**config.mk**
```make
export PLATFORM = asap7
export DESIGN_NAME = mem_access_ctrl_flat
export DESIGN_NICKNAME = d
export VERILOG_FILES = /design/src/rtl/mem_access_ctrl_if.sv /design/src/rtl/mem_access_ctrl.sv /design/src/flat_wrapper.sv
export SDC_FILE = /design/constraint.sdc
export NUM_CORES = 1
export LEC_CHECK = 0
export BUFFER_PORTS_ARGS = -buffer_cell BUFx4_ASAP7_75t_R
export CAP_MARGIN = 0
export CORE_UTILIZATION = 58
export CORNER = TC
export DETAILED_ROUTE_END_ITERATION = 16
export HOLD_SLACK_MARGIN = 2.0
export PLACE_DENSITY = 0.88
export SLEW_MARGIN = 20
export SYNTH_ARGS = -nofsm -noshare
export SYNTH_HDL_FRONTEND = slang
export SYNTH_SLANG_ARGS = --single-unit
```
**constraint.sdc**
```tcl
# times in ps, capacitances in fF
create_clock -name clk -period 900 [get_ports clk]
set_input_delay 180 -clock clk [delete_from_list [all_inputs] [get_ports clk]]
set_output_delay 180 -clock clk [all_outputs]
set_load 0.5 [all_outputs]
```
**src/rtl/mem_access_ctrl_if.sv**
```systemverilog
// Request/response and memory-stage signals of the sub-word load/store sequencer.
// The slave modport is the sequencer; master is the execute stage plus memory stage.
interface mem_access_ctrl_if;
  logic        start;
  logic [2:0]  op;
  logic [31:0] addr;
  logic [31:0] store_data;
  logic        busy;
  logic        done;
  logic        misaligned;
  logic [31:0] load_data;
  logic        Mem_WrEn;
  logic [31:0] MEM_Addr;
  logic [31:0] MEM_DataIn;
  logic [31:0] MEM_DataOut;

  modport master (
    output start, op, addr, store_data, MEM_DataOut,
    input  busy, done, misaligned, load_data, Mem_WrEn, MEM_Addr, MEM_DataIn
  );

  modport slave (
    input  start, op, addr, store_data, MEM_DataOut,
    output busy, done, misaligned, load_data, Mem_WrEn, MEM_Addr, MEM_DataIn
  );
endinterface

```
**src/rtl/mem_access_ctrl.sv**
```systemverilog
// Sub-word load/store sequencer in front of a word-only, big-endian data memory.
// Byte/halfword stores are performed as read-modify-write of the containing word.
module mem_access_ctrl (
  input  logic               clk,
  input  logic               rst,
  mem_access_ctrl_if.slave   bus
);

  localparam logic [2:0] OP_LW  = 3'b000;
  localparam logic [2:0] OP_LB  = 3'b001;
  localparam logic [2:0] OP_LBU = 3'b010;
  localparam logic [2:0] OP_LH  = 3'b011;
  localparam logic [2:0] OP_LHU = 3'b100;
  localparam logic [2:0] OP_SW  = 3'b101;
  localparam logic [2:0] OP_SB  = 3'b110;
  localparam logic [2:0] OP_SH  = 3'b111;

  typedef enum logic [2:0] {IDLE, READ, LOAD, MERGE, WRITE, DONE} state_t;

  state_t      state, state_nxt;
  logic [2:0]  op_q;
  logic [31:0] addr_q;
  logic [31:0] data_q;
  logic        misaligned_q;
  logic [31:0] load_data_q;
  logic        capture;

  function automatic logic is_misaligned(input logic [2:0] o, input logic [1:0] a);
    case (o)
      OP_LW, OP_SW:         is_misaligned = |a;
      OP_LH, OP_LHU, OP_SH: is_misaligned = a[0];
      default:              is_misaligned = 1'b0;
    endcase
  endfunction

  function automatic logic [31:0] extend_load(input logic [2:0] o, input logic [1:0] off,
                                              input logic [31:0] w);
    logic signed [7:0]  b;
    logic signed [15:0] h;
    case (off)
      2'd0:    b = w[31:24];
      2'd1:    b = w[23:16];
      2'd2:    b = w[15:8];
      default: b = w[7:0];
    endcase
    h = off[1] ? w[15:0] : w[31:16];
    case (o)
      OP_LB:   extend_load = 32'(b);
      OP_LBU:  extend_load = {24'd0, b};
      OP_LH:   extend_load = 32'(h);
      OP_LHU:  extend_load = {16'd0, h};
      default: extend_load = w;
    endcase
  endfunction

  function automatic logic [31:0] merge_store(input logic [2:0] o, input logic [1:0] off,
                                              input logic [31:0] w, input logic [31:0] d);
    merge_store = w;
    if (o == OP_SB) begin
      case (off)
        2'd0:    merge_store[31:24] = d[7:0];
        2'd1:    merge_store[23:16] = d[7:0];
        2'd2:    merge_store[15:8]  = d[7:0];
        default: merge_store[7:0]   = d[7:0];
      endcase
    end else if (off[1]) begin
      merge_store[15:0] = d[15:0];
    end else begin
      merge_store[31:16] = d[15:0];
    end
  endfunction

  assign capture = (state == IDLE) && bus.start;

  always_ff @(posedge clk or posedge rst) begin
    if (rst) state <= IDLE;
    else     state <= state_nxt;
  end

  always_comb begin
    state_nxt = state;
    case (state)
      IDLE: begin
        if (bus.start) begin
          if (is_misaligned(bus.op, bus.addr[1:0])) state_nxt = DONE;
          else if (bus.op == OP_SW)                 state_nxt = WRITE;
          else                                      state_nxt = READ;
        end
      end
      READ:    state_nxt = (op_q <= OP_LHU) ? LOAD : MERGE;
      LOAD:    state_nxt = DONE;
      MERGE:   state_nxt = DONE;
      WRITE:   state_nxt = DONE;
      DONE:    state_nxt = IDLE;
      default: state_nxt = IDLE;
    endcase
  end

  // Registers visible on the outputs are cleared by reset; the rest only load on capture.
  always_ff @(posedge clk or posedge rst) begin
    if (rst) begin
      addr_q       <= '0;
      misaligned_q <= 1'b0;
      load_data_q  <= '0;
    end else begin
      if (capture) begin
        addr_q       <= bus.addr;
        misaligned_q <= is_misaligned(bus.op, bus.addr[1:0]);
      end
      if (state == LOAD)
        load_data_q <= extend_load(op_q, addr_q[1:0], bus.MEM_DataOut);
    end
  end

  always_ff @(posedge clk) begin
    if (capture) begin
      op_q   <= bus.op;
      data_q <= bus.store_data;
    end
  end

  assign bus.busy       = (state != IDLE);
  assign bus.done       = (state == DONE);
  assign bus.misaligned = (state == DONE) && misaligned_q;
  assign bus.load_data  = load_data_q;
  assign bus.Mem_WrEn   = (state == WRITE) || (state == MERGE);
  assign bus.MEM_Addr   = {addr_q[31:2], 2'b00};

  always_comb begin
    bus.MEM_DataIn = '0;
    if (state == WRITE)
      bus.MEM_DataIn = data_q;
    else if (state == MERGE)
      bus.MEM_DataIn = merge_store(op_q, addr_q[1:0], bus.MEM_DataOut, data_q);
  end

endmodule

```
**src/flat_wrapper.sv**
```systemverilog
// flat-port wrapper written by rule: the top's interface ports become plain ports
module mem_access_ctrl_flat 
  (clk, rst, bus_start, bus_op, bus_addr, bus_store_data, bus_MEM_DataOut, bus_busy, bus_done, bus_misaligned, bus_load_data, bus_Mem_WrEn, bus_MEM_Addr, bus_MEM_DataIn);
  mem_access_ctrl_if bus_i ();
  input  logic clk;
  input  logic rst;
  input wire logic [$bits(bus_i.start)-1:0] bus_start;
  input wire logic [$bits(bus_i.op)-1:0] bus_op;
  input wire logic [$bits(bus_i.addr)-1:0] bus_addr;
  input wire logic [$bits(bus_i.store_data)-1:0] bus_store_data;
  input wire logic [$bits(bus_i.MEM_DataOut)-1:0] bus_MEM_DataOut;
  output wire logic [$bits(bus_i.busy)-1:0] bus_busy;
  output wire logic [$bits(bus_i.done)-1:0] bus_done;
  output wire logic [$bits(bus_i.misaligned)-1:0] bus_misaligned;
  output wire logic [$bits(bus_i.load_data)-1:0] bus_load_data;
  output wire logic [$bits(bus_i.Mem_WrEn)-1:0] bus_Mem_WrEn;
  output wire logic [$bits(bus_i.MEM_Addr)-1:0] bus_MEM_Addr;
  output wire logic [$bits(bus_i.MEM_DataIn)-1:0] bus_MEM_DataIn;
  assign bus_i.start = bus_start;
  assign bus_i.op = bus_op;
  assign bus_i.addr = bus_addr;
  assign bus_i.store_data = bus_store_data;
  assign bus_i.MEM_DataOut = bus_MEM_DataOut;
  assign bus_busy = bus_i.busy;
  assign bus_done = bus_i.done;
  assign bus_misaligned = bus_i.misaligned;
  assign bus_load_data = bus_i.load_data;
  assign bus_Mem_WrEn = bus_i.Mem_WrEn;
  assign bus_MEM_Addr = bus_i.MEM_Addr;
  assign bus_MEM_DataIn = bus_i.MEM_DataIn;
  mem_access_ctrl u_core (.clk(clk), .rst(rst), .bus(bus_i));
endmodule
```
**asap7_excerpts/config.mk**
```make
# Excerpt of asap7/config.mk
# The design's config.mk overrides what is set with ?=.
export DONT_USE_CELLS          = *x1p*_ASAP7* *xp*_ASAP7*
export DONT_USE_CELLS          += SDF* ICG*
export IO_PLACER_H             ?= M4
export IO_PLACER_V             ?= M5
export MIN_ROUTING_LAYER       ?= M2
export MIN_CLK_ROUTING_LAYER   ?= M4
export MAX_ROUTING_LAYER       ?= M7
```
**asap7_excerpts/tech.lef**
```lef
# Excerpt of asap7/lef/asap7_tech_1x_201209.lef
LAYER M1
  TYPE ROUTING ;
  DIRECTION VERTICAL ;
  PITCH 0.036 ;
  WIDTH 0.018 ;
END M1
LAYER M2
  TYPE ROUTING ;
  DIRECTION HORIZONTAL ;
  WIDTH 0.018 ;
  PITCH 0.045 0.036 ;
END M2
LAYER M3
  TYPE ROUTING ;
  DIRECTION VERTICAL ;
  PITCH 0.036 ;
  WIDTH 0.018 ;
END M3
LAYER M4
  TYPE ROUTING ;
  DIRECTION HORIZONTAL ;
  PITCH 0.048 ;
  WIDTH 0.024 ;
END M4
LAYER M5
  TYPE ROUTING ;
  DIRECTION VERTICAL ;
  PITCH 0.048 ;
  WIDTH 0.024 ;
END M5
LAYER M6
  TYPE ROUTING ;
  DIRECTION HORIZONTAL ;
  PITCH 0.064 ;
  WIDTH 0.032 ;
END M6
LAYER M7
  TYPE ROUTING ;
  DIRECTION VERTICAL ;
  PITCH 0.064 ;
  WIDTH 0.032 ;
  TYPE ROUTING ;
  DIRECTION VERTICAL ;
END M7
# Excerpt of asap7/lef/asap7sc7p5t_28_R_1x_220121a.lef
SITE asap7sc7p5t
  CLASS CORE ;
  SIZE 0.054 BY 0.270 ;
END asap7sc7p5t
```
**asap7_excerpts/setRC.tcl**
```tcl
# Excerpt of asap7/setRC.tcl
# kohm/um and fF/um, for estimates until the routed wires are extracted.
set_layer_rc -layer M2 -resistance 4.62311E-02 -capacitance 1.84542E-01
set_layer_rc -layer M3 -resistance 3.63251E-02 -capacitance 1.53955E-01
set_layer_rc -layer M4 -resistance 2.03083E-02 -capacitance 1.89434E-01
set_layer_rc -layer M5 -resistance 1.93005E-02 -capacitance 1.71593E-01
set_layer_rc -layer M6 -resistance 1.18619E-02 -capacitance 1.76146E-01
set_layer_rc -layer M7 -resistance 1.25311E-02 -capacitance 1.47030E-01
set_wire_rc -signal -resistance 3.23151E-02 -capacitance 1.73323E-01
set_wire_rc -clock -resistance 5.13971E-02 -capacitance 1.44549E-01
```
**asap7_excerpts/cells.lib**
```liberty
/* Excerpt of the cell library that the flow read, with its values unchanged. Cells: for some kinds
   of gate, the type with the most total area after synthesis of run 1. Some cells of the worst
   setup path after layout of run 1 are included. Delay tables are given for some arcs of that path,
   cut to the rows and columns near its slews and loads. The other tables are samples, cut to their
   first index points. Units and nominal conditions, the same in each file, are given once.
   Everything else is left out. */
/* asap7/lib/NLDM/asap7sc7p5t_AO_RVT_TT_nldm_211120.lib.gz */
library (asap7sc7p5t_AO_RVT_TT_nldm_211120) {
  delay_model : table_lookup;
  capacitive_load_unit (1,ff);
  leakage_power_unit : "1pW";
  time_unit : "1ps";
  voltage_unit : "1V";
  nom_temperature : 25;
  nom_voltage : 0.7;
  operating_conditions (PVT_0P7V_25C) {
    process : 1;
    temperature : 25;
    voltage : 0.7;
  }
  cell (AO21x1_ASAP7_75t_R) {
    area : 0.08748;
    leakage_power () {
      value : 121.333;
    }
    pin (Y) {
      direction : output;
      function : "(A1 * A2) + (B)";
    }
    pin (A1) {
      direction : input;
      capacitance : 0.556025;
      rise_capacitance : 0.556025;
      fall_capacitance : 0.547479;
    }
    pin (A2) {
      direction : input;
      capacitance : 0.57002;
      rise_capacitance : 0.57002;
      fall_capacitance : 0.56961;
    }
    pin (B) {
      direction : input;
      capacitance : 0.570737;
      rise_capacitance : 0.56451;
      fall_capacitance : 0.570737;
    }
  }
}
/* asap7/lib/NLDM/asap7sc7p5t_INVBUF_RVT_TT_nldm_220122.lib.gz */
library (asap7sc7p5t_INVBUF_RVT_TT_nldm_211120) {
  lu_table_template (delay_template_7x7_x1) {
    variable_1 : input_net_transition;
    variable_2 : total_output_net_capacitance;
  }
  cell (BUFx4_ASAP7_75t_R) {
    area : 0.10206;
    pin (Y) {
      direction : output;
      function : "A";
      timing () {
        related_pin : "A";
        timing_sense : positive_unate;
        timing_type : combinational;
        cell_fall (delay_template_7x7_x1) {
          index_1 ("5, 10, 20");
          index_2 ("2.88, 5.76");
          values ( \
            "26.2343, 29.8807", \
            "27.8941, 31.5193", \
            "31.4725, 35.1102" \
          );
        }
      }
    }
    pin (A) {
      direction : input;
      capacitance : 0.538751;
      rise_capacitance : 0.538751;
      fall_capacitance : 0.538594;
    }
  }
}
/* asap7/lib/NLDM/asap7sc7p5t_OA_RVT_TT_nldm_211120.lib.gz */
library (asap7sc7p5t_OA_RVT_TT_nldm_211120) {
  lu_table_template (delay_template_7x7_x1) {
    variable_1 : input_net_transition;
    variable_2 : total_output_net_capacitance;
  }
  power_lut_template (power_template_7x7_x1) {
    variable_1 : input_transition_time;
    variable_2 : total_output_net_capacitance;
  }
  cell (OA21x2_ASAP7_75t_R) {
    area : 0.10206;
    leakage_power () {
      value : 177.822;
    }
    pin (Y) {
      direction : output;
      function : "(A1 * B) + (A2 * B)";
      internal_power () {
        related_pin : "B";
        when : "(!A1 * A2)";
        rise_power (power_template_7x7_x1) {
          index_1 ("5, 10, 20");
          index_2 ("1.44, 2.88, 5.76");
          values ( \
            "0.171632, 0.179926, 0.188341", \
            "0.167973, 0.176017, 0.184647", \
            "0.163838, 0.167562, 0.176935" \
          );
        }
      }
    }
    pin (A1) {
      direction : input;
      capacitance : 0.554684;
      rise_capacitance : 0.547145;
      fall_capacitance : 0.554684;
    }
    pin (A2) {
      direction : input;
      capacitance : 0.584891;
      rise_capacitance : 0.583924;
      fall_capacitance : 0.584891;
    }
    pin (B) {
      direction : input;
      capacitance : 0.572654;
      rise_capacitance : 0.572654;
      fall_capacitance : 0.565111;
    }
  }
  cell (OAI21x1_ASAP7_75t_R) {
    area : 0.11664;
    pin (Y) {
      direction : output;
      function : "(!A1 * !A2) + (!B)";
      timing () {
        related_pin : "A2";
        timing_sense : negative_unate;
        timing_type : combinational;
        cell_fall (delay_template_7x7_x1) {
          index_1 ("20, 40, 80, 160");
          index_2 ("2.88, 5.76");
          values ( \
            "17.8524, 26.0543", \
            "21.9755, 30.9006", \
            "28.0838, 38.6772", \
            "36.4449, 50.1675" \
          );
        }
      }
    }
    pin (A1) {
      direction : input;
      capacitance : 1.1124;
      rise_capacitance : 1.1124;
      fall_capacitance : 1.09705;
    }
    pin (A2) {
      direction : input;
      capacitance : 0.952497;
      rise_capacitance : 0.952497;
      fall_capacitance : 0.952422;
    }
    pin (B) {
      direction : input;
      capacitance : 1.25069;
      rise_capacitance : 1.24855;
      fall_capacitance : 1.25069;
    }
  }
}
/* asap7/lib/NLDM/asap7sc7p5t_SEQ_RVT_TT_nldm_220123.lib */
library (asap7sc7p5t_SEQ_RVT_TT_nldm_220123) {
  lu_table_template (delay_template_7x7) {
    variable_1 : input_net_transition;
    variable_2 : total_output_net_capacitance;
  }
  power_lut_template (passive_power_template_7x1) {
    variable_1 : input_transition_time;
  }
  cell (DFFASRHQNx1_ASAP7_75t_R) {
    area : 0.37908;
    leakage_power () {
      value : 288.555;
    }
    pin (QN) {
      direction : output;
      function : "IQN";
      timing () {
        related_pin : "CLK";
        timing_sense : non_unate;
        timing_type : rising_edge;
        cell_rise (delay_template_7x7) {
          index_1 ("20, 40");
          index_2 ("2.88, 5.76");
          values ( \
            "70.0939, 84.197", \
            "75.668, 89.7751" \
          );
        }
      }
    }
    pin (CLK) {
      direction : input;
      capacitance : 0.462899;
      rise_capacitance : 0.462899;
      fall_capacitance : 0.461096;
      internal_power () {
        when : "(!D * !RESETN * !SETN * !QN)";
        rise_power (passive_power_template_7x1) {
          index_1 ("5, 10");
          values ( \
            "0.267014, 0.264108" \
          );
        }
      }
    }
    pin (D) {
      direction : input;
      capacitance : 0.561679;
      rise_capacitance : 0.561679;
      fall_capacitance : 0.558755;
    }
    pin (RESETN) {
      direction : input;
      capacitance : 0.73979;
      rise_capacitance : 0.73979;
      fall_capacitance : 0.737324;
    }
    pin (SETN) {
      direction : input;
      capacitance : 1.07945;
      rise_capacitance : 1.07724;
      fall_capacitance : 1.07945;
    }
    ff (IQN,IQNN) {
      clear : "!SETN";
      clocked_on : "CLK";
      next_state : "!D";
      preset : "!RESETN";
    }
  }
}
/* asap7/lib/NLDM/asap7sc7p5t_SIMPLE_RVT_TT_nldm_211120.lib.gz */
library (asap7sc7p5t_SIMPLE_RVT_TT_nldm_211120) {
  lu_table_template (delay_template_7x7_x1) {
    variable_1 : input_net_transition;
    variable_2 : total_output_net_capacitance;
  }
  cell (NAND2x1_ASAP7_75t_R) {
    area : 0.08748;
    pin (Y) {
      direction : output;
      function : "(!A) + (!B)";
      timing () {
        related_pin : "B";
        timing_sense : negative_unate;
        timing_type : combinational;
        cell_rise (delay_template_7x7_x1) {
          index_1 ("20, 40, 80, 160");
          index_2 ("2.88, 5.76, 11.52");
          values ( \
            "22.6515, 34.1504, 57.0868", \
            "29.8862, 41.8162, 64.6018", \
            "40.686, 55.8825, 79.3889", \
            "56.0224, 77.1194, 108.249" \
          );
        }
      }
    }
    pin (A) {
      direction : input;
      capacitance : 0.990183;
      rise_capacitance : 0.990183;
      fall_capacitance : 0.953971;
    }
    pin (B) {
      direction : input;
      capacitance : 0.990331;
      rise_capacitance : 0.988843;
      fall_capacitance : 0.990331;
    }
  }
}
```
After elaboration in Yosys (flattened, before gate mapping)
Index checks and enable logic that the tools add are counted.
{ "classes": {"addsub": 0, "mul": 0, "div": 0, "n_lt_le_gt_ge": 1, "eq_ne": 17, "n_shift": 0, "mux": 20, "n_bitwise": 0, "reduce_logical": 12} }
{ "op_table": {"columns": ["operator", "count"], "rows": [
  ["32-bit case mux with 4 select lines", 1],
  ["32-bit 2-to-1 mux", 3],
  ["16-bit 2-to-1 mux", 3],
  ["8-bit 2-to-1 mux", 4],
  ["8-bit case mux with 3 select lines", 1],
  ["3-bit == test (second input constant)", 7],
  ["3-bit by 2-bit == test with 1-bit output (second input constant)", 5],
  ["3-bit 2-to-1 mux", 3],
  ["3-bit case mux with 3 select lines", 1],
  ["3-bit OR reduction", 3],
  ["3-bit by 1-bit == test with 1-bit output (second input constant)", 2],
  ["3-bit zero test", 2],
  ["2-bit OR reduction", 2],
  ["3-bit <= comparator (second input constant)", 1],
  ["1-bit 2-to-1 mux", 3],
  ["3-bit nonzero test", 1],
  ["2-bit by 1-bit == test with 1-bit output (second input constant)", 1],
  ["2-bit == test (second input constant)", 1],
  ["1-bit logical AND", 2],
  ["2-bit zero test", 1],
  ["2-bit != test (second input constant)", 1],
  ["1-bit case mux with 2 select lines", 1],
  ["1-bit logical OR", 1]
]} }
{ "word_totals": {"reg_bits": 103, "latchBits": 0, "mem_bits_rw": 0, "rom_bits": 0, "in_bits": 102, "out_inout_bits": 100, "wordCells": 56, "n_memories": 0} }

Logic depth before layout (Yosys ltp)
Gate-level depths: netlist of run 1.
{ "logic_depth": {"ltp_word": 8, "mapped_depth": 8, "ltp_nobuf": 5} }

Least setup slack after synthesis of run 1
Ideal clock, no wire load.
{ "synth_path": {"path_kind": "register to output", "from": "register u_core.addr_q[0]", "to": "output port bus_MEM_DataIn[12]", "arrival_ps": 255.5, "t_required_ps": 720.0, "slack_ps": 464.5, "stages_incl_launch_ff": 8, "n_path_buf": 2, "cell_sequence": "DFFASRHQNx1 > INVx1 > OR4x1 > BUFx3 > BUFx2 > OAI22x1 > AO22x1 > AO21x1"} }
{ "synth_via": {"elab_chain_len": 5} }
{ "synth_rtl": {"columns": ["element", "line", "source"], "rows": [
  ["from (decl)", "mem_access_ctrl.sv:22", "logic [31:0] addr_q;"],
  ["from (signal assigned)", "mem_access_ctrl.sv:107", "addr_q <= bus.addr;"],
  ["2-bit == test", "mem_access_ctrl.sv:60", "case (off)"],
  ["8-bit 2-to-1 mux", "mem_access_ctrl.sv:60", null],
  ["32-bit 2-to-1 mux", "mem_access_ctrl.sv:59", "if (o == OP_SB) begin"],
  ["32-bit 2-to-1 mux", "mem_access_ctrl.sv:133", "else if (state == MERGE)"],
  ["32-bit 2-to-1 mux", "mem_access_ctrl.sv:131", "if (state == WRITE)"],
  ["to (decl)", "flat_wrapper.sv:18", "output wire logic [$bits(bus_i.MEM_DataIn)-1:0] bus_MEM_DataIn;"]
]} }
Every way passes these cells.

Final worst setup path of run 1
{ "layout_path": {"from": "register u_core.addr_q[0]", "to": "output port bus_MEM_DataIn[3]"} }
{ "layout_via": {"elab_chain_len": 6, "elab_cells_between_ends": 8, "cone_classes": "eq/ne (2); mux (4); reduce/logical (2)"} }
{ "layout_rtl": {"columns": ["element", "line"], "rows": [
  ["2-bit by 1-bit == test with 1-bit output, or another cell as far along", "mem_access_ctrl.sv:60"],
  ["3-bit OR reduction (no source line) *", null],
  ["8-bit 2-to-1 mux *", "mem_access_ctrl.sv:60"],
  ["32-bit 2-to-1 mux *", "mem_access_ctrl.sv:59"],
  ["32-bit 2-to-1 mux *", "mem_access_ctrl.sv:133"],
  ["32-bit 2-to-1 mux *", "mem_access_ctrl.sv:131"]
]} }
Every way passes the cells marked *; elsewhere a longest branch is shown, timed or not.

Use of the excerpt's cells after synthesis of run 1
{ "synth_cells_by_type": {"columns": ["cell", "count", "total_area_um2"], "rows": [
  ["DFFASRHQNx1", 68, 25.777],
  ["OA21x2", 64, 6.532],
  ["AO21x1", 71, 6.211],
  ["NAND2x1", 29, 2.537],
  ["OAI21x1", 11, 1.283],
  ["other types (34)", 436, 45.665],
  ["total", 679, 88.005]
]} }

Cell delays on the worst setup path of the routed design of run 1
With extracted wires. A load is pins plus wire; the timer also models wire resistance, so a delay can differ from the table's value at that load.
{ "layout_launch": {"path_kind": "register to output", "launch_clk_at_ps": 66.8} }
{ "layout_path_arcs": {"columns": ["cell", "pins", "edge_in_out", "wire_delay_in_ps", "in_slew_ps", "fanout", "load_cap_fF", "cell_delay_ps", "out_arrival_ps"], "rows": [
  ["DFFASRHQNx1", "CLK->QN", "rise->rise", 0.0, 28.7, 7, 5.29, 84.2, 151.0],
  ["INVx1", "A->Y", "rise->fall", 0.2, 61.2, 4, 3.07, 29.9, 181.0],
  ["OR4x1", "D->Y", "fall->fall", 0.2, 34.8, 1, 0.94, 43.3, 224.5],
  ["BUFx3", "A->Y", "fall->fall", 0.1, 16.6, 26, 25.55, 46.0, 270.6],
  ["NAND2x1", "B->Y", "fall->rise", 0.7, 68.0, 9, 6.37, 53.6, 324.8],
  ["OAI21x1", "A2->Y", "rise->fall", 0.9, 70.7, 8, 4.86, 33.3, 359.0],
  ["AO32x1", "B1->Y", "fall->fall", 0.1, 59.4, 1, 1.06, 45.4, 404.6],
  ["BUFx4", "A->Y", "fall->fall", 0.1, 16.8, 1, 0.88, 27.8, 432.5]
]} }
{ "layout_path_end": {"arrival_ps": 432.6, "t_required_ps": 720.0, "slack_ps": 287.4} }

==> impl_results.md, run 1 <==
* Pwr per Cell Area at 7990 nW/um^2
* Half-perimeter wire length of the detailed placement result at 1760 um
* Buffers plus inverters on the worst setup path at 3
* Antenna diode instance count at 0
* Post-route setup slack at 287 ps
* Maximum Capacitance Violations at 0
* Routed M3 length at 1060 um
* Post-synth top flop: DFFASRHQNx1_ASAP7_75t_R
* Setup crit end kind: primary output
* Fraction of layout instances using a drive strength above 1 at 0.412
* Post-Place Setup Slack at 370 ps
* ANT nets after route at 0
* Sink count of the clock tree at 103
* Run status: complete, no violations
* Time the final worst path needs with I/O delays and setup at 613 ps
* Overall routing resource usage at 0.131
* Post-Place Cells at 970
* Launching element type of the critical path: flip-flop
* Worst Tran Pin Value at 234 ps
* Via count of the first global-routing pass at 6,716
* Max FO, Critical Path at 26
* Clock tree from TritonCTS: built
* Number of gates given a new drive strength after cts at 0
* Initial detailed-routing violation count at 192
* Number of levels the H-tree was split into at 3
* Unrepaired setup endpoints after global routing: no
* Max Clock Skew at 4.72 ps
* CTS clock-pin slew for the worst setup and hold paths at 30 ps
* RePlAce Congestion at 0.621
* Routed length on M4 at 292 um
* Root buffer cell: BUFx4_ASAP7_75t_R
* Slew margin rel. at 0.270
* IO Pins at 202
* Total of endpoints with negative setup slack in the final report at 0
* Data arrival time of the critical path at 433 ps
* Worst IR drop on VDD at 2.33 mV
* Combined area of all synthesized cells at 88.0 um^2
* Max-slew violations at 0
* Initial core utilization at 0.591
* Wire length per cell after detailed routing at 2.27 um
* M2 WL at 707 um
* Path class of the lowest-slack min-delay path: flip-flop to flip-flop
* GRT Residual Overflow at 0
* Pin count of the biggest net entering global routing at 74
* Total DRC errors in the routed layout at 0
* Critical Setup Path Class: flip-flop to primary output
* Non-filler instance count after layout at 986
* Share of synthesized flip-flops with an asynchronous set or reset at 0.660
* Die extent in x at 14.3 um
* Hold-fix buffers at CTS at 0
* Insertion delay of the later-clocked pin in the worst-skew pair at 67 ps
* Synthesized area per cell at 0.130 um^2
* Cell-by-cell trace of the critical path: INVx1 > OR4x1 > BUFx3 > NAND2x1 > OAI21x1 > AO32x1 > BUFx4
* Post-route clock period utilization at 0.681
* Critical-path top delay cell: DFFASRHQNx1_ASAP7_75t_R
* Clock buffers created by TritonCTS at 9
* Vertical die dimension at 14.3 um
* Gate count of the mapped netlist at 679
* First-pass GRT wire length at 3430 um
* Die footprint at 205 um^2
* Total Neg Setup Slack at 0 ps
* Core area at 149 um^2
* Register bit count reported by yosys at 103
* Post-synthesis cell type count at 39
* Yosys warnings at 1
* Layout net count at 993
* Drt via density at 7.24
* Data required, critical path at 720 ps
* Critical path's top delay family: buffers and inverters
* Critical path's largest stage delay at 84 ps
* Highest achievable clock rate at 1630 MHz
* Min Hold Slack at 56.3 ps
* Post-CTS setup repair buffer count at 0
* Post-synthesis to final-layout area growth at 26.3%
* Number of buffers between clock root and the deepest sink at 2
* Total of buffers placed on input and output ports at 199
* Proportion of synthesized chip area in sequential cells at 0.409
* Post-Route WL at 2240 um
* Placement Rows at 45
* Hold violation count in the final report at 0
* Number of detailed-routing iterations run before antenna repair at 4
* Total vias in the final route at 7,142
* Leak pwr at 89.9 nW
[power by group]
part | total [mW] | leakage, nW | internal [mW] | switching, mW
clock network | 0.0836 | 2.57 | 0.0377 | 0.0459
registers | 0.305 | 20.6 | 0.249 | 0.0558
logic | 0.500 | 66.7 | 0.272 | 0.228
total | 0.889 | 89.9 | 0.559 | 0.330
[worst paths after layout]
path	from	to	slack, ps	depth (start not counted)
worst max-delay path	u_core.addr_q[0]	bus_MEM_DataIn[3]	287	7
worst min-delay path	u_core.bus.load_data[31]	u_core.bus.load_data[31]	56	1
worst max register to register	u_core.state[1]	u_core.data_q[25]	499	5
worst min register to register	u_core.bus.load_data[31]	u_core.bus.load_data[31]	56	1
max in group asynchronous	rst	u_core.bus.load_data[5]	672	3
min in group asynchronous	rst	u_core.addr_q[13]	172	3
[Yosys cell counts, types with 3 or more instances]
library cell	n	area, um^2
AND3x1_ASAP7_75t_R	19	1.66
AO222x2_ASAP7_75t_R	5	0.875
OA211x2_ASAP7_75t_R	3	0.350
NOR2x1_ASAP7_75t_R	45	3.94
NAND2x1_ASAP7_75t_R	29	2.54
DFFHQNx1_ASAP7_75t_R	35	10.2
AO21x1_ASAP7_75t_R	71	6.21
DFFASRHQNx1_ASAP7_75t_R	68	25.8
BUFx3_ASAP7_75t_R	8	0.700
INVx1_ASAP7_75t_R	94	4.11
AO221x1_ASAP7_75t_R	10	1.46
AOI22x1_ASAP7_75t_R	16	2.33
AND2x2_ASAP7_75t_R	25	2.19
OA22x2_ASAP7_75t_R	3	0.437
OAI22x1_ASAP7_75t_R	24	3.50
AO22x1_ASAP7_75t_R	8	1.05
BUFx2_ASAP7_75t_R	66	4.81
OR2x2_ASAP7_75t_R	32	2.80
OAI21x1_ASAP7_75t_R	11	1.28
OA21x2_ASAP7_75t_R	64	6.53
AO32x1_ASAP7_75t_R	10	1.17
OR3x1_ASAP7_75t_R	10	0.875
[through the flow]
stage                     power [mW]  utilization  cell area [um^2]
after detailed placement       0.806        0.733               109
after global routing           0.918        0.747               111
after global placement         0.795        0.730               109
after CTS                      0.887        0.747               111
after floorplan                0.677            -              91.0
final                          0.889        0.747               111
[registers in the layout, indices dropped and copies added (netlist names)]
register,cells
u_core.addr_q,32
u_core.data_q,32
u_core.state,3
u_core.op_q,3
u_core.misaligned_q,1
u_core.bus.load_data,32
[cells by family (layout without fill, tap and decap cells)]
kind of cell / Yosys count / count (layout) / synth area share
adder cells (fa/ha/maj): 1 / 1 / 0.00149
buffers and inverters: 172 / 321 / 0.114
AND/OR/NAND/NOR: 167 / 167 / 0.169
XOR/XNOR: 3 / 3 / 0.00547
other: 2 / 70 / 0.000994
AO/OA/AOI/OAI: 231 / 231 / 0.300
flip-flops: 103 / 103 / 0.409
[worst register-to-register path, stage delays in order, from the launching register on]
cell and delay (ps):
DFFASRHQNx1_ASAP7_75t_R 86, AND3x1_ASAP7_75t_R 72, AND2x2_ASAP7_75t_R 54, BUFx3_ASAP7_75t_R 91, NOR2x1_ASAP7_75t_R 68, AO21x1_ASAP7_75t_R 29
[layout make-up]
class / instances / area (um^2)
Inverter: 96 / 4.27
Multi-Input combinational cell: 402 / 41.9
Clock inverter: 4 / 0.306
Tie cell: 70 / 3.06
Sequential cell: 103 / 36.0
Fill cell: 748 / 37.7
Clock buffer: 12 / 1.68
Timing Repair Buffer: 209 / 21.4
Tap cell: 90 / 2.62
[layer usage]
metal / global-route usage / share of wire
M2: 0.275 / 0.32
M3: 0.257 / 0.47
M4: 0.0486 / 0.13
M5: 0.0646 / 0.079
M6: 0 / 0.00045
M7: 0 / 0
[cell usage in the layout, fill, tap and decap left out, types with 3 or more instances in the layout]
master and instances:
OA22x2_ASAP7_75t_R 3, OAI22x1_ASAP7_75t_R 24, BUFx4_ASAP7_75t_R 208, OR2x2_ASAP7_75t_R 32, INVx1_ASAP7_75t_R 94, OR3x1_ASAP7_75t_R 10
BUFx6f_ASAP7_75t_R 3, OAI21x1_ASAP7_75t_R 11, OA21x2_ASAP7_75t_R 64, NOR2x1_ASAP7_75t_R 45, DFFASRHQNx1_ASAP7_75t_R 68, AND2x2_ASAP7_75t_R 25
AO222x2_ASAP7_75t_R 5, DFFHQNx1_ASAP7_75t_R 35, AO22x1_ASAP7_75t_R 8, AND3x1_ASAP7_75t_R 19, BUFx3_ASAP7_75t_R 6, TIEHIx1_ASAP7_75t_R 68
AO32x1_ASAP7_75t_R 10, AO21x1_ASAP7_75t_R 71, NAND2x1_ASAP7_75t_R 29, AO221x1_ASAP7_75t_R 10, OA211x2_ASAP7_75t_R 3, AOI22x1_ASAP7_75t_R 16
No activity file was read; power rests on OpenSTA's default activity.
==> run 2, diff against run 1 <==
--- a/config.mk
+++ b/config.mk
@@ -5,13 +5,14 @@
 export SDC_FILE = /design/constraint.sdc
 export NUM_CORES = 1
 export LEC_CHECK = 0
+export ABC_AREA = 1
 export BUFFER_PORTS_ARGS = -buffer_cell BUFx4_ASAP7_75t_R
 export CAP_MARGIN = 0
-export CORE_UTILIZATION = 58
+export CORE_UTILIZATION = 55
 export CORNER = TC
 export DETAILED_ROUTE_END_ITERATION = 16
 export HOLD_SLACK_MARGIN = 2.0
-export PLACE_DENSITY = 0.88
+export PLACE_DENSITY = 0.83
 export SLEW_MARGIN = 20
 export SYNTH_ARGS = -nofsm -noshare
 export SYNTH_HDL_FRONTEND = slang
==> constraint.sdc (replaced) <==
# times in ps, capacitances in fF
create_clock -name clk -period 580 [get_ports clk]
set_input_delay 116 -clock clk [delete_from_list [all_inputs] [get_ports clk]]
set_output_delay 116 -clock clk [all_outputs]
set_load 0.5 [all_outputs]
==> run 2 against run 1 <==
Net effect: sequential power up 48%; combinational power increased by 69%; count of clock-buffer cells in the layout fell by 2; cell count rose by 13%; synthesized cell count increased by 19%; non-clock buffer count shrank 2.
==> impl_results.md, run 2 <==
* Post-Route WL at 2380 um
* Insertion delay of the later-clocked pin in the worst-skew pair at 68 ps
* Root buffer cell: BUFx4_ASAP7_75t_R
* Yosys warnings at 1
* Combined area of all synthesized cells at 100 um^2
* Half-perimeter wire length of the detailed placement result at 1830 um
* Post-synth top flop: DFFASRHQNx1_ASAP7_75t_R
* GRT Residual Overflow at 0
* Setup crit end kind: primary output
* Core area at 178 um^2
* Post-synthesis to final-layout area growth at 21.5%
* Synth top area cells: DFFASRHQNx1_ASAP7_75t_R 26%, AO21x1_ASAP7_75t_R 11%, DFFHQNx1_ASAP7_75t_R 10%
* Cell depth of the worst hold path at 1
* CTS clock-pin slew for the worst setup and hold paths at 33 ps
* Total vias in the final route at 7,903
* Highest achievable clock rate at 1860 MHz
* Run status: complete, no violations
* First-pass GRT wire length at 3670 um
* Initial detailed-routing violation count at 249
* Path class of the lowest-slack min-delay path: flip-flop to flip-flop
* Antenna diode instance count at 0
* Pwr per Cell Area at 11,600 nW/um^2
* Clock buffers created by TritonCTS at 9
* Unrepaired setup endpoints after global routing: no
* Leak pwr at 94.8 nW
* IO Pins at 202
* Max FO, Critical Path at 26
* Worst Tran Pin Value at 239 ps
* Number of buffers between clock root and the deepest sink at 2
* Slew margin rel. at 0.254
* Initial core utilization at 0.563
* Post-synthesis cell type count at 30
* Die footprint at 240 um^2
* Top post-synthesis cells by count: 126 x AO21x1_ASAP7_75t_R, 113 x NOR2x1_ASAP7_75t_R, 88 x INVx1_ASAP7_75t_R, 72 x BUFx2_ASAP7_75t_R, 71 x AOI21x1_ASAP7_75t_R
* Proportion of synthesized chip area in sequential cells at 0.359
* Biggest area consumer among synthesized cells: DFFASRHQNx1_ASAP7_75t_R
* Design Power at 1.42 mW
* Count of filler cells inserted in the layout at 990
* Worst IR drop on VDD at 2.97 mV
* Total of buffers placed on input and output ports at 199
* Die extent in x at 15.5 um
* Total Neg Setup Slack at 0 ps
* Vertical die dimension at 15.5 um
* Post-route clock period utilization at 0.928
* Worst Min Path Start: u_core.state[2]
* Number of detailed-routing iterations run before antenna repair at 4
* Synthesized area per cell at 0.124 um^2
* Data required, critical path at 464 ps
* Gate count of the mapped netlist at 810
* Number of levels the H-tree was split into at 3
* Library cell with the highest instance count after synthesis: AO21x1_ASAP7_75t_R
* Post-route setup slack at 41.6 ps
* Launching element type of the critical path: flip-flop
* Leading cell types in the layout, fill and taps excluded: 208 x BUFx4_ASAP7_75t_R, 126 x AO21x1_ASAP7_75t_R, 113 x NOR2x1_ASAP7_75t_R, 86 x INVx1_ASAP7_75t_R, 71 x AOI21x1_ASAP7_75t_R
* Max Clock Skew at 5.11 ps
* Reg-to-reg setup timing slack at 221 ps
* Area share of the largest cell type after synthesis at 0.257
* Most common cell after layout, fill and taps aside: BUFx4_ASAP7_75t_R
* Length in cells of the worst reg-to-reg path at 7
* Hold-fix buffers at CTS at 0
* Launching point of the worst reg2reg path: u_core.addr_q[1]
* Fraction of layout instances using a drive strength above 1 at 0.292
* Post-CTS setup repair buffer count at 0
* Finished Core Util at 0.685
* Sink count of the clock tree at 103
* Critical Setup Path Class: flip-flop to primary output
* Post-Place Setup Slack at 121 ps
* Data arrival time of the critical path at 422 ps
* Share of synthesized flip-flops with an asynchronous set or reset at 0.660
* Max-slew violations at 0
* Pin count of the biggest net entering global routing at 57
* Maximum Capacitance Violations at 0
* ANT nets after route at 0
* Register bit count reported by yosys at 103
* Reg2reg end: u_core.bus.load_data[16]
* Drt via density at 7.10
* Layout net count at 1,112
* Placement Rows at 49
* Total DRC errors in the routed layout at 0
* Hold violation count in the final report at 0
* Clock tree from TritonCTS: built
* Via count of the first global-routing pass at 7,073
* Time the final worst path needs with I/O delays and setup at 538 ps
* Hold-critical path endpoint: u_core.state[1]
* Total of endpoints with negative setup slack in the final report at 0
* Number of gates given a new drive strength after cts at 0
* RePlAce Congestion at 0.579
* Wire length per cell after detailed routing at 2.14 um
* Overall routing resource usage at 0.119
## run 2: cell count changes after synthesis, moves of 10 or more
cell                 delta
AO32x1_ASAP7_75t_R     -10
AO221x1_ASAP7_75t_R    -10
AOI22x1_ASAP7_75t_R    -16
OR3x1_ASAP7_75t_R      -10
NOR2x1_ASAP7_75t_R     +68
OA211x2_ASAP7_75t_R    +21
OAI21x1_ASAP7_75t_R    +13
AND3x1_ASAP7_75t_R     +28
NAND2x1_ASAP7_75t_R    +14
AOI21x1_ASAP7_75t_R    +70
OA21x2_ASAP7_75t_R     -60
AO21x1_ASAP7_75t_R     +55
OR2x2_ASAP7_75t_R      -32
## run 2: cell families after synthesis
| family | after synthesis | synth area share |
|---|---|---|
| AO/OA/AOI/OAI | 281 | 0.299 |
| buffers and inverters | 181 | 0.116 |
| flip-flops | 103 | 0.359 |
| other | 2 | 0.000873 |
| AND/OR/NAND/NOR | 243 | 0.225 |
## run 2: layout make-up
cell class | count | area (um^2) | share of cell area
multi-input combinational | 524 | 52.5 | 0.431
sequential | 103 | 36.0 | 0.295
timing repair buffer | 207 | 21.0 | 0.173
inverter | 95 | 4.39 | 0.0360
tie | 70 | 3.06 | 0.0251
tap | 98 | 2.86 | 0.0235
clock buffer | 10 | 1.09 | 0.00898
clock inverter | 6 | 0.846 | 0.00694
## run 2: worst max-delay path by stage
stage              startpoint                 to  depth (start not counted)
6_report       u_core.op_q[1]  bus_MEM_DataIn[6]                          8
2_1_floorplan  u_core.op_q[1]  bus_MEM_DataIn[0]                          8
3_5_place_dp   u_core.op_q[1]  bus_MEM_DataIn[1]                          8
3_3_place_gp   u_core.op_q[1]  bus_MEM_DataIn[6]                          8
4_1_cts        u_core.op_q[1]  bus_MEM_DataIn[1]                          8
5_1_grt        u_core.op_q[1]  bus_MEM_DataIn[5]                          8
## run 2: layer usage
| layer | wire, um | global-route usage | vias up |
|---|---|---|---|
| M1 | - | - | 2970 |
| M2 | 826 | 0.262 | 4197 |
| M3 | 1150 | 0.234 | 597 |
| M4 | 287 | 0.0448 | 135 |
| M5 | 116 | 0.0417 | 4 |
| M6 | 0 | 0 | 0 |
| M7 | 0 | 0 | - |
## run 2: worst max-delay path: stages, from the launching register on
cell and delay, ps:
DFFHQNx1_ASAP7_75t_R 90, INVx3_ASAP7_75t_R 23, NAND2x2_ASAP7_75t_R 23, NOR2x2_ASAP7_75t_R 40, AO21x1_ASAP7_75t_R 76, INVx5_ASAP7_75t_R 30
NOR2x1_ASAP7_75t_R 18, OAI22x1_ASAP7_75t_R 16, BUFx4_ASAP7_75t_R 35
## run 2: power breakdown
group | switching (mW) | internal, mW
Sequential | 0.0778 | 0.375
Combinational | 0.457 | 0.387
Clock | 0.0791 | 0.0408
## run 2: per-stage QoR
stage / hold WS [ps] / instances / cell area (um^2)
2_1_floorplan: 68.1 / 878 / 103
4_1_cts: 67.2 / 1113 / 122
5_1_grt: 64.6 / 1113 / 122
6_report: 66.4 / 1113 / 122
3_5_place_dp: 69.8 / 1097 / 120
3_3_place_gp: 69.5 / 1097 / 120
==> run 3, diff against run 2 <==
--- a/config.mk
+++ b/config.mk
@@ -8,11 +8,10 @@
 export ABC_AREA = 1
 export BUFFER_PORTS_ARGS = -buffer_cell BUFx4_ASAP7_75t_R
 export CAP_MARGIN = 0
-export CORE_UTILIZATION = 55
+export CORE_UTILIZATION = 40
 export CORNER = TC
 export DETAILED_ROUTE_END_ITERATION = 16
 export HOLD_SLACK_MARGIN = 2.0
-export PLACE_DENSITY = 0.83
 export SLEW_MARGIN = 20
 export SYNTH_ARGS = -nofsm -noshare
 export SYNTH_HDL_FRONTEND = slang
==> run 3 against run 2 <==
Net effect: sequential power about the same; sequential cell count unchanged; clock skew shrank 0.65 ps; utilization shrank 19 points; global-route usage shrank 2.1 points.
==> impl_results.md, run 3 (synthesized netlist as in run 2, its figures left out) <==
* Run status: complete, no violations
* M4 usage at 0.0323
* Design Power at 1.42 mW
* Launching point of the worst reg2reg path: u_core.state[1]
* Reg-to-reg setup timing slack at 229 ps
* Setup crit end kind: primary output
* First-pass GRT wire length at 3940 um
* Half-perimeter wire length of the detailed placement result at 2000 um
* Vertical die dimension at 17.8 um
* Critical Setup Path Class: flip-flop to primary output
* Grt peak-use layer: M2
* Clock tree from TritonCTS: built
* Most common cell after layout, fill and taps aside: BUFx4_ASAP7_75t_R
* Routed length on M4 at 244 um
* Initial core utilization at 0.406
* Clock buffers created by TritonCTS at 9
* Worst Tran Pin Value at 238 ps
* Hold violation count in the final report at 0
* Drt via density at 6.86
* Max-slew violations at 0
* Via count of the first global-routing pass at 7,158
* Total of buffers placed on input and output ports at 199
* Post-route clock period utilization at 0.935
* Maximum Capacitance Violations at 0
* Die extent in x at 17.8 um
* Root buffer cell: BUFx4_ASAP7_75t_R
* RePlAce Congestion at 0.567
* Total vias in the final route at 7,777
* Antenna diode instance count at 0
* Pwr per Cell Area at 11,600 nW/um^2
* Initial detailed-routing violation count at 199
* Reg2reg end: u_core.addr_q[30]
* CTS clock-pin slew for the worst setup and hold paths at 34 ps
* ANT nets after route at 0
* M2 WL at 1030 um
* Path class of the lowest-slack min-delay path: input port to async pin
* Wire length per cell after detailed routing at 2.27 um
* Min Hold Slack at 62.3 ps
* Hold-fix buffers at CTS at 0
* Slew margin rel. at 0.255
* Overall routing resource usage at 0.0978
* Highest achievable clock rate at 1840 MHz
* Pin count of the biggest net entering global routing at 57
* Count of filler cells inserted in the layout at 1,414
* Leak pwr at 96.1 nW
* Data required, critical path at 464 ps
* Worst IR drop on VDD at 3.15 mV
* Total of endpoints with negative setup slack in the final report at 0
* Total DRC errors in the routed layout at 0
* Number of detailed-routing iterations run before antenna repair at 4
* Launching element type of the critical path: flip-flop
* Total Neg Setup Slack at 0 ps
* Design internal power at 806 uW
* Max Clock Skew at 4.47 ps
* Fraction of layout instances using a drive strength above 1 at 0.294
* Data arrival time of the critical path at 426 ps
* M2 Resource Use GR at 0.234
* Number of levels the H-tree was split into at 3
* Core area at 247 um^2
* Total net switching power at 618 uW
* Post-synthesis to final-layout area growth at 23.0%
* Combinational share of power at 0.595
* Placement Rows at 58
* Unrepaired setup endpoints after global routing: no
* Sequential group share of total power at 0.317
* Insertion delay of the later-clocked pin in the worst-skew pair at 68 ps
* Switching Share at 0.434
* Layout net count at 1,115
* Sink count of the clock tree at 103
* Number of gates given a new drive strength after cts at 0
* Max FO, Critical Path at 26
* Length in cells of the worst reg-to-reg path at 5
* GRT Residual Overflow at 0
* Post-Route WL at 2580 um
* Number of buffers between clock root and the deepest sink at 2
* Die footprint at 318 um^2
* Routed M3 length at 1180 um
* Post-CTS setup repair buffer count at 0
* IO Pins at 202
* Power share of the clock group at 0.088
* M3 track demand over resource at 0.185
* Time the final worst path needs with I/O delays and setup at 542 ps
* Leading cell types in the layout, fill and taps excluded: 208 x BUFx4_ASAP7_75t_R, 126 x AO21x1_ASAP7_75t_R, 113 x NOR2x1_ASAP7_75t_R, 86 x INVx1_ASAP7_75t_R, 71 x AOI21x1_ASAP7_75t_R
[run 3: worst max path at each step]
stage              startpoint                 to  slack, ps  cells after the start
2_1_floorplan  u_core.op_q[1]  bus_MEM_DataIn[0]        226                      8
3_5_place_dp   u_core.op_q[1]  bus_MEM_DataIn[2]        119                      8
6_report       u_core.op_q[1]  bus_MEM_DataIn[7]         38                      8
5_1_grt        u_core.op_q[1]  bus_MEM_DataIn[5]         20                      8
4_1_cts        u_core.op_q[1]  bus_MEM_DataIn[0]         37                      8
3_3_place_gp   u_core.op_q[1]  bus_MEM_DataIn[2]        122                      8
[run 3: final cells by class]
cell class / instances / area [um^2] / share of cell area
tie cells: 70 / 3.06 / 0.0248
clock buffers: 10 / 1.12 / 0.00911
inverters: 95 / 4.39 / 0.0356
multi-input cells: 524 / 52.5 / 0.426
repair buffers: 210 / 21.7 / 0.176
clock inverters: 6 / 1.08 / 0.00875
flip-flops and latches: 103 / 36.0 / 0.292
well taps: 116 / 3.38 / 0.0274
[run 3: per-stage QoR]
stage               cells  utilization  instance area, um^2  setup WS [ps]
floorplan             878            -                  103            226
global placement     1116        0.488                  121            122
CTS                  1134        0.499                  123           37.4
finish               1134        0.499                  123           37.6
global route         1134        0.499                  123           19.8
detailed placement   1118        0.490                  121            119
[run 3: worst max-delay path, cell delays in order, from the launching register on]
cell	delay [ps]
DFFHQNx1_ASAP7_75t_R	91
INVx3_ASAP7_75t_R	23
NAND2x2_ASAP7_75t_R	22
NOR2x2_ASAP7_75t_R	40
AO21x1_ASAP7_75t_R	77
INVx5_ASAP7_75t_R	31
NOR2x1_ASAP7_75t_R	18
OAI22x1_ASAP7_75t_R	15
BUFx4_ASAP7_75t_R	35
[run 3: layer usage]
layer,vias up,part of all wire
M4,125,0.095
M2,4216,0.40
M1,2976,-
M5,0,0.045
M7,-,0
M6,0,0
M3,460,0.46
[run 3: power groups by stage]
stage	combinational, mW	sequential [mW]	clock [mW]
final	0.848	0.451	0.125
after global routing	0.895	0.457	0.134
after CTS	0.855	0.451	0.128
after detailed placement	0.853	0.459	0
after global placement	0.850	0.459	0
after floorplan	0.683	0.447	0
